--- src/rtl/df_perf_pkg.sv ---
// Shared types, register map offsets and the saturating-increment helper for
// the dataflow performance monitor.
package df_perf_pkg;

  typedef enum logic [1:0] {
    IDLE = 2'd0,
    RUN  = 2'd1,
    DONE = 2'd2
  } run_state_e;

  typedef enum logic [1:0] {
    P_IDLE = 2'd0,
    P_BUSY = 2'd1,
    P_WAIT = 2'd2
  } proc_state_e;

  // Per-channel register offsets within a 4-word window
  localparam logic [1:0] OFF_OCC  = 2'd0;
  localparam logic [1:0] OFF_MAX  = 2'd1;
  localparam logic [1:0] OFF_WBLK = 2'd2;
  localparam logic [1:0] OFF_RBLK = 2'd3;

  // Per-process register offsets within a 4-word window
  localparam logic [1:0] OFF_BUSY  = 2'd0;
  localparam logic [1:0] OFF_STALL = 2'd1;
  localparam logic [1:0] OFF_ITER  = 2'd2;
  localparam logic [1:0] OFF_STAT  = 2'd3;

  // Increment that sticks at the all-ones value of a width-bit counter.
  function automatic logic [63:0] sat_inc(input logic [63:0] value, input int width);
    logic [63:0] max_val;
    max_val = (width >= 64) ? '1 : ((64'd1 << width) - 64'd1);
    return (value >= max_val) ? value : value + 64'd1;
  endfunction

endpackage

--- src/rtl/df_chan_counter.sv ---
// One monitored FIFO channel: shadow occupancy, peak occupancy, producer and
// consumer block-cycle counters and a sticky under/overflow flag.
module df_chan_counter
  import df_perf_pkg::*;
#(
  parameter int CNT_W   = 32,
  parameter int DEPTH_W = 8
) (
  input  logic               clk,
  input  logic               rst_n,
  input  logic               clear_i,
  input  logic               count_en_i,
  input  logic               wr_en_i,
  input  logic               rd_en_i,
  input  logic               wr_block_i,
  input  logic               rd_block_i,
  output logic [DEPTH_W-1:0] occ_o,
  output logic [DEPTH_W-1:0] max_occ_o,
  output logic [CNT_W-1:0]   wr_block_cnt_o,
  output logic [CNT_W-1:0]   rd_block_cnt_o,
  output logic               occ_err_o
);

  localparam logic [DEPTH_W-1:0] OCC_FULL = '1;

  logic [DEPTH_W-1:0] occ_q, occ_d;
  logic [DEPTH_W-1:0] max_q, max_d;
  logic [CNT_W-1:0]   wblk_q, wblk_d;
  logic [CNT_W-1:0]   rblk_q, rblk_d;
  logic               err_q, err_d;

  always_comb begin
    // NOTE: every next-state value gets a default first so no path leaves it
    // unassigned, which would otherwise infer a latch.
    occ_d  = occ_q;
    max_d  = max_q;
    wblk_d = wblk_q;
    rblk_d = rblk_q;
    err_d  = err_q;
    if (clear_i) begin
      occ_d  = '0;
      max_d  = '0;
      wblk_d = '0;
      rblk_d = '0;
      err_d  = 1'b0;
    end else if (count_en_i) begin
      case ({wr_en_i, rd_en_i})
        2'b10:   if (occ_q == OCC_FULL) err_d = 1'b1;
                 else                   occ_d = occ_q + DEPTH_W'(1);
        2'b01:   if (occ_q == '0)       err_d = 1'b1;
                 else                   occ_d = occ_q - DEPTH_W'(1);
        default: ;
      endcase
      // Peak tracks the post-update occupancy so a new maximum is seen at once
      if (occ_d > max_q) max_d = occ_d;
      if (wr_block_i) wblk_d = CNT_W'(sat_inc(64'(wblk_q), CNT_W));
      if (rd_block_i) rblk_d = CNT_W'(sat_inc(64'(rblk_q), CNT_W));
    end
  end

  always_ff @(posedge clk or negedge rst_n) begin
    // NOTE: state registers use non-blocking assignments so every flop samples
    // the values from before this edge, independent of statement order.
    if (!rst_n) begin
      occ_q  <= '0;
      max_q  <= '0;
      wblk_q <= '0;
      rblk_q <= '0;
      err_q  <= 1'b0;
    end else begin
      occ_q  <= occ_d;
      max_q  <= max_d;
      wblk_q <= wblk_d;
      rblk_q <= rblk_d;
      err_q  <= err_d;
    end
  end

  assign occ_o          = occ_q;
  assign max_occ_o      = max_q;
  assign wr_block_cnt_o = wblk_q;
  assign rd_block_cnt_o = rblk_q;
  assign occ_err_o      = err_q;

endmodule

--- src/rtl/df_perf_monitor.sv ---
// On-chip dataflow performance monitor: channel and process counters, hardware
// deadlock detection and a single-cycle-latency register read port.
module df_perf_monitor
  import df_perf_pkg::*;
#(
  parameter int NUM_CHAN  = 3,
  parameter int NUM_PROC  = 3,
  parameter int CNT_W     = 32,
  parameter int DEPTH_W   = 8,
  parameter int DL_THRESH = 1024,
  parameter int ADDR_W    = $clog2(4*(NUM_CHAN+NUM_PROC))
) (
  input  logic                clk,
  input  logic                rst_n,
  input  logic                start_i,
  input  logic                finish_i,
  input  logic [NUM_CHAN-1:0] chan_wr_en_i,
  input  logic [NUM_CHAN-1:0] chan_rd_en_i,
  input  logic [NUM_CHAN-1:0] chan_wr_block_i,
  input  logic [NUM_CHAN-1:0] chan_rd_block_i,
  input  logic [NUM_PROC-1:0] proc_start_i,
  input  logic [NUM_PROC-1:0] proc_done_i,
  input  logic [NUM_PROC-1:0] proc_continue_i,
  input  logic [NUM_PROC-1:0] proc_in_stall_i,
  input  logic [NUM_PROC-1:0] proc_out_stall_i,
  input  logic                rd_req_i,
  input  logic [ADDR_W-1:0]   rd_addr_i,
  output logic                rd_valid_o,
  output logic [CNT_W-1:0]    rd_data_o,
  output logic                running_o,
  output logic                deadlock_o,
  output logic [NUM_CHAN-1:0] occ_err_o
);

  localparam int             DL_W   = $clog2(DL_THRESH + 1);
  localparam logic [DL_W-1:0] DL_MAX = DL_W'(DL_THRESH);
  localparam int             SEL_W  = ADDR_W - 2;

  run_state_e state_q;
  logic       running_q;
  logic       count_en;

  // Top FSM: start always wins and restarts the run from any state.
  always_ff @(posedge clk or negedge rst_n) begin
    if (!rst_n) begin
      state_q   <= IDLE;
      running_q <= 1'b0;
    end else if (start_i) begin
      state_q   <= RUN;
      running_q <= 1'b1;
    end else if (state_q == RUN && (finish_i || deadlock_o)) begin
      state_q   <= DONE;
      running_q <= 1'b0;
    end
  end

  assign count_en  = (state_q == RUN);
  assign running_o = running_q;

  logic [DEPTH_W-1:0] chan_occ  [NUM_CHAN];
  logic [DEPTH_W-1:0] chan_max  [NUM_CHAN];
  logic [CNT_W-1:0]   chan_wblk [NUM_CHAN];
  logic [CNT_W-1:0]   chan_rblk [NUM_CHAN];
  logic [NUM_CHAN-1:0] chan_err;

  for (genvar i = 0; i < NUM_CHAN; i++) begin : g_chan
    df_chan_counter #(
      .CNT_W  (CNT_W),
      .DEPTH_W(DEPTH_W)
    ) u_chan (
      .clk           (clk),
      .rst_n         (rst_n),
      .clear_i       (start_i),
      .count_en_i    (count_en),
      .wr_en_i       (chan_wr_en_i[i]),
      .rd_en_i       (chan_rd_en_i[i]),
      .wr_block_i    (chan_wr_block_i[i]),
      .rd_block_i    (chan_rd_block_i[i]),
      .occ_o         (chan_occ[i]),
      .max_occ_o     (chan_max[i]),
      .wr_block_cnt_o(chan_wblk[i]),
      .rd_block_cnt_o(chan_rblk[i]),
      .occ_err_o     (chan_err[i])
    );
  end

  assign occ_err_o = chan_err;

  proc_state_e       pstate_q [NUM_PROC];
  proc_state_e       pstate_d [NUM_PROC];
  logic [CNT_W-1:0]  busy_q   [NUM_PROC];
  logic [CNT_W-1:0]  busy_d   [NUM_PROC];
  logic [CNT_W-1:0]  stall_q  [NUM_PROC];
  logic [CNT_W-1:0]  stall_d  [NUM_PROC];
  logic [CNT_W-1:0]  iter_q   [NUM_PROC];
  logic [CNT_W-1:0]  iter_d   [NUM_PROC];
  logic [NUM_PROC-1:0] proc_stall;

  assign proc_stall = proc_in_stall_i | proc_out_stall_i;

  always_comb begin
    pstate_d = pstate_q;
    busy_d   = busy_q;
    stall_d  = stall_q;
    iter_d   = iter_q;
    for (int j = 0; j < NUM_PROC; j++) begin
      if (start_i) begin
        pstate_d[j] = P_IDLE;
        busy_d[j]   = '0;
        stall_d[j]  = '0;
        iter_d[j]   = '0;
      end else if (count_en) begin
        if (pstate_q[j] == P_BUSY) begin
          busy_d[j] = CNT_W'(sat_inc(64'(busy_q[j]), CNT_W));
          if (proc_stall[j]) stall_d[j] = CNT_W'(sat_inc(64'(stall_q[j]), CNT_W));
        end
        // An iteration retires on the done/continue handshake, whether it
        // happens in BUSY or after waiting for continue
        if (pstate_q[j] != P_IDLE && proc_done_i[j] && proc_continue_i[j])
          iter_d[j] = CNT_W'(sat_inc(64'(iter_q[j]), CNT_W));
        case (pstate_q[j])
          P_IDLE: if (proc_start_i[j]) pstate_d[j] = P_BUSY;
          P_BUSY: if (proc_done_i[j]) begin
                    if (!proc_continue_i[j])  pstate_d[j] = P_WAIT;
                    else if (!proc_start_i[j]) pstate_d[j] = P_IDLE;
                  end
          P_WAIT: if (proc_continue_i[j]) pstate_d[j] = P_IDLE;
          default: pstate_d[j] = P_IDLE;
        endcase
      end
    end
  end

  always_ff @(posedge clk or negedge rst_n) begin
    if (!rst_n) begin
      // NOTE: these arrays are plain flops, not RAM, so resetting every entry
      // is cheap and required for a clean post-reset read-back.
      for (int j = 0; j < NUM_PROC; j++) begin
        pstate_q[j] <= P_IDLE;
        busy_q[j]   <= '0;
        stall_q[j]  <= '0;
        iter_q[j]   <= '0;
      end
    end else begin
      pstate_q <= pstate_d;
      busy_q   <= busy_d;
      stall_q  <= stall_d;
      iter_q   <= iter_d;
    end
  end

  logic            any_busy;
  logic            busy_unstalled;
  logic            all_stalled;
  logic [DL_W-1:0] dl_cnt_q, dl_cnt_d;
  logic            deadlock_q;

  always_comb begin
    any_busy       = 1'b0;
    busy_unstalled = 1'b0;
    for (int j = 0; j < NUM_PROC; j++) begin
      if (pstate_q[j] == P_BUSY) begin
        any_busy = 1'b1;
        if (!proc_stall[j]) busy_unstalled = 1'b1;
      end
    end
    all_stalled = any_busy & ~busy_unstalled;
    if (!all_stalled)            dl_cnt_d = '0;
    else if (dl_cnt_q == DL_MAX) dl_cnt_d = dl_cnt_q;
    else                         dl_cnt_d = dl_cnt_q + DL_W'(1);
  end

  always_ff @(posedge clk or negedge rst_n) begin
    if (!rst_n) begin
      dl_cnt_q   <= '0;
      deadlock_q <= 1'b0;
    end else if (start_i) begin
      dl_cnt_q   <= '0;
      deadlock_q <= 1'b0;
    end else if (count_en) begin
      dl_cnt_q <= dl_cnt_d;
      if (dl_cnt_d == DL_MAX) deadlock_q <= 1'b1;
    end
  end

  assign deadlock_o = deadlock_q;

  logic [CNT_W-1:0] rd_word;
  logic             rd_valid_q;
  logic [CNT_W-1:0] rd_data_q;

  // Register map: channel windows first, then process windows; anything
  // beyond the last window decodes to zero.
  always_comb begin
    rd_word = '0;
    for (int i = 0; i < NUM_CHAN; i++) begin
      if (rd_addr_i[ADDR_W-1:2] == SEL_W'(i)) begin
        case (rd_addr_i[1:0])
          OFF_OCC:  rd_word = CNT_W'(chan_occ[i]);
          OFF_MAX:  rd_word = CNT_W'(chan_max[i]);
          OFF_WBLK: rd_word = chan_wblk[i];
          OFF_RBLK: rd_word = chan_rblk[i];
          default:  rd_word = '0;
        endcase
      end
    end
    for (int j = 0; j < NUM_PROC; j++) begin
      if (rd_addr_i[ADDR_W-1:2] == SEL_W'(NUM_CHAN + j)) begin
        case (rd_addr_i[1:0])
          OFF_BUSY:  rd_word = busy_q[j];
          OFF_STALL: rd_word = stall_q[j];
          OFF_ITER:  rd_word = iter_q[j];
          OFF_STAT:  rd_word = CNT_W'({deadlock_q, |chan_err, pstate_q[j]});
          default:   rd_word = '0;
        endcase
      end
    end
  end

  always_ff @(posedge clk or negedge rst_n) begin
    if (!rst_n) begin
      rd_valid_q <= 1'b0;
      rd_data_q  <= '0;
    end else begin
      rd_valid_q <= rd_req_i;
      if (rd_req_i) rd_data_q <= rd_word;
    end
  end

  assign rd_valid_o = rd_valid_q;
  assign rd_data_o  = rd_data_q;

endmodule

--- config.mk ---
export PLATFORM = ihp-sg13g2
export DESIGN_NAME = df_perf_monitor
export DESIGN_NICKNAME = d
export VERILOG_FILES = /design/src/rtl/df_perf_pkg.sv /design/src/rtl/df_chan_counter.sv /design/src/rtl/df_perf_monitor.sv
export SDC_FILE = /design/constraint.sdc
export NUM_CORES = 2
export LEC_CHECK = 0
export ABC_AREA = 1
export BUFFER_PORTS_ARGS = -buffer_cell sg13g2_buf_2
export CAP_MARGIN = 20
export CELL_PAD_IN_SITES_DETAIL_PLACEMENT = 0
export CELL_PAD_IN_SITES_GLOBAL_PLACEMENT = 1
export CORE_MARGIN = 20
export CORE_UTILIZATION = 53
export CTS_CLUSTER_DIAMETER = 30
export DETAILED_ROUTE_END_ITERATION = 8
export PLACE_DENSITY = 0.95
export SLEW_MARGIN = 10
export SYNTH_ARGS = -nofsm -noshare
export SYNTH_HDL_FRONTEND = slang
export SYNTH_HIERARCHICAL = 1
export SYNTH_SLANG_ARGS = --single-unit
--- constraint.sdc ---
create_clock -name clk -period 5.4 [get_ports clk]
set_input_delay 1.08 -clock clk [delete_from_list [all_inputs] [get_ports clk]]
set_output_delay 1.08 -clock clk [all_outputs]
set_load 0.005 [all_outputs]
==> flow_metrics.env <==
export IMPL_synth_seq_cells=584
export IMPL_numCtsBuffers=229
export IMPL_fmax_mhz=242
export IMPL_syn_inst=5359
export IMPL_crit_fanout=8
export IMPL_crit_path_end_kind="flip-flop"
export IMPL_fp_dieW_um=404
export IMPL_routabilityCongestion=0.558
export IMPL_numClockSinks=584
export IMPL_start_kind="flip-flop"
export IMPL_synth_net_count=5396
export IMPL_holdPathEnd="rd_data_o[13]"
export IMPL_grt_pass1_vias=36600
export IMPL_drv_cap=0
export IMPL_die_area_um2=163000
export IMPL_clockBufferDepth=4
export IMPL_peakVddDrop_v=0.00580
export IMPL_synth_area_um2=70100
export IMPL_seq_area_frac_synth=0.408
export IMPL_cts_tree="built"
export IMPL_clk_pin_slew_ns=0.02
export IMPL_wire_per_inst_um=29.5
export IMPL_postRouteAntennaNets=0
export IMPL_cts_resized=0
export IMPL_start_util=0.537
export IMPL_hold_path_startpoint="rd_data_o[13]"
export IMPL_hold_depth=2
export IMPL_area_delta_synth_final_pct=17.0
export IMPL_fill_cells=6610
export IMPL_drt_pass1_iterations=5
export IMPL_dpl_instance_area_um2=69600
export IMPL_fin_setup_tns_ns=0
export IMPL_stdcell_area_um2=82000
export IMPL_grt_max_degree=17
export IMPL_rows=95
export IMPL_rrSetupSlack_ns=1.26
export IMPL_drt_metal2_wl_um=83100
export IMPL_die_y_um=404
export IMPL_synth_distinct_cells=33
export IMPL_hold_ws_ns=0.291
export IMPL_maxSlewHeadroom=0.700
export IMPL_grt_pass1_wl_um=261000
export IMPL_vias=39000
export IMPL_yosys_most_used_dff="dfrbpq_1"
export IMPL_finClkSkew_ns=0.0141
export IMPL_grt_overflow=0
export IMPL_dp_hpwl_um=132000
export IMPL_finalPower_uw=16700
export IMPL_drc_errors=0
export IMPL_reg2reg_to="g_chan[2].u_chan/rd_block_cnt_o[4]"
export IMPL_hp_class="reg -> reg"
export IMPL_period_share=0.767
export IMPL_wl_metal4_um=12400
export IMPL_n_tap_cell=0
export IMPL_clk_latency_ns=0.41
export IMPL_ioPinCount=75
export IMPL_finalCriticalPeriod_ns=4.14
export IMPL_layout_nets=5772
export IMPL_drv_fanout=1
export IMPL_coreArea_um2=130000
export IMPL_maxSlewViolCount=0
export IMPL_cts_hold_buffers_added=0
export IMPL_postSynthAreaPerCell_um2=13.1
export IMPL_insertedDiodeCount=0
export IMPL_hold_violations=0
export IMPL_dr_first_iter_drc_count=2885
export IMPL_postCtsSetupBuffers=0
export IMPL_layout_drive_gt1_share=0.129
export IMPL_wl_um=173000
export IMPL_track_usage=0.134
export IMPL_dr_wl_metal3_um=76800
export IMPL_cts_root_buf="buf_16"
export IMPL_h_tree_depth=5
export IMPL_arrival_ns=4.43
export IMPL_crit_type="reg -> reg"
export IMPL_worst_slew_pin_slew_ns=0.752
export IMPL_r2r_cells=23
export IMPL_status="finished, violations left"
export IMPL_rr_startpoint="g_chan[2].u_chan/rd_block_cnt_o[0]"
export IMPL_numPortBuffers=74
export IMPL_power_density_nw_per_um2=204
export IMPL_setup_viol=0
export IMPL_cp_data_required_time_ns=5.69
export IMPL_violations="fanout limit"
export IMPL_ys_warn_count=6
export IMPL_rsz0062_at_grt="false"
export IMPL_power_leakage_uw=3.60
export IMPL_antenna_found_initial=0
export IMPL_viasPerCell=6.64
cell usage after synthesis (19+ instances only):
cell type / count / area, µm²
a22oi_1: 209 / 2270
nand2b_1: 29 / 263
o21ai_1: 207 / 1880
nor3_1: 306 / 2780
nand2_1: 1050 / 7620
nor2b_1: 75 / 680
nor2_1: 548 / 3980
buf_4: 46 / 668
buf_2: 35 / 318
nand2_2: 245 / 2670
inv_1: 569 / 3100
nand4_1: 130 / 1420
nor4_1: 29 / 316
nor2b_2: 19 / 241
nor3_2: 73 / 1190
dfrbpq_1: 584 / 28600
nand3_1: 538 / 4880
xnor2_1: 32 / 464
a21oi_1: 217 / 1970
buf_8: 60 / 1420
buf_1: 258 / 1870
through the flow:
step | instances | setup slack [ns] | utilization
final | 5876 | 1.26 | 0.628
after global routing | 5876 | 0.968 | 0.628
after CTS | 5876 | 1.41 | 0.628
after detailed placement | 5504 | 1.50 | 0.533
after global placement | 5504 | 1.64 | 0.533
after floorplan | 5359 | 2.41 | -
registers in the layout, summed over array words and instances, names as in the netlist:
register                      flops
busy_q                           96
g_chan.u_chan/occ_o              24
stall_q                          96
g_chan.u_chan/rd_block_cnt_o     96
rd_valid_o                        1
g_chan.u_chan/occ_err_o           3
g_chan.u_chan/max_occ_o          24
state_q                           2
rd_data_o                        32
iter_q                           96
g_chan.u_chan/wr_block_cnt_o     96
deadlock_o                        1
pstate_q                          6
dl_cnt_q                         11
logic make-up (layout without fill, tap and decap cells):
group / count (synthesis) / after routing / synth area share
flip-flops: 584 / 584 / 0.408
AO/OA/AOI/OAI: 659 / 659 / 0.0924
AND/OR/NAND/NOR: 3086 / 3086 / 0.378
buffers and inverters: 982 / 1499 / 0.111
XOR/XNOR: 48 / 48 / 0.00994
metal layers:
| layer | track usage | vias to the layer above | part of all wire |
|---|---|---|---|
| Metal1 | - | 18900 | - |
| Metal5 | 0.00114 | - | 0.0051 |
| Metal4 | 0.00806 | 48 | 0.072 |
| Metal3 | 0.213 | 1834 | 0.44 |
| Metal2 | 0.325 | 18200 | 0.48 |
worst max-delay path, cell delays in order, from the launching register on:
cell,delay (ns)
dfrbpq_1,0.26
nand2_2,0.09
nor2_2,0.09
nand2_2,0.07
nor2b_2,0.09
nand2_2,0.08
nor2b_2,0.09
nand2_2,0.07
nor2b_2,0.10
nand4_1,0.23
nor3_2,0.19
nand4_1,0.28
nor3_2,0.20
nand3_1,0.22
nor3_2,0.19
nand3_1,0.28
nor3_2,0.18
nand3_1,0.32
nand2_2,0.14
buf_1,0.20
buf_1,0.19
buf_1,0.23
nand3_1,0.16
nand2_2,0.07
worst max-delay path by stage:
stage	from	to	slack [ns]	cells past startpoint
2_1_floorplan	chan_rd_en_i[0]	g_chan[0].u_chan/max_occ_o[0]	2.41	26
3_3_place_gp	g_chan[1].u_chan/rd_block_cnt_o[0]	g_chan[1].u_chan/rd_block_cnt_o[6]	1.64	23
3_5_place_dp	busy_q[32]	busy_q[42]	1.50	20
4_1_cts	busy_q[32]	busy_q[43]	1.41	20
5_1_grt	g_chan[1].u_chan/rd_block_cnt_o[0]	g_chan[1].u_chan/rd_block_cnt_o[4]	0.97	23
6_report	g_chan[2].u_chan/rd_block_cnt_o[0]	g_chan[2].u_chan/rd_block_cnt_o[4]	1.26	23
layout make-up:
type	count	area, µm²	share of cell area
Sequential cell	584	28600	0.349
Multi-Input combinational cell	3793	33700	0.411
Clock inverter	97	671	0.00819
Inverter	575	3160	0.0385
Timing Repair Buffer	552	4150	0.0506
Clock buffer	275	11700	0.143
layout by cell type, fill, tap and decap left out, drive strengths merged:
cell    Yosys  layout
xnor2      32      32
nand3     538     538
nor3      379     379
dfrbpq    584     584
nand2b     29      29
buf       407     827
o21ai     207     207
and2       17      17
inv       575     672
a21oi     217     217
nor4       30      30
a22oi     209     209
xor2       16      16
nand2    1295    1295
a21o       10      10
nand3b      3       3
and3        7       7
a221oi     16      16
nand4     130     130
or2         9       9
nor2b      94      94
nor2      555     555
power by group:
group	switching [µW]	total (µW)	internal (µW)
clock	2340	9340	7000
sequential	126	6200	6070
combinational	856	1150	298
Power figures use the tool's default switching activity.
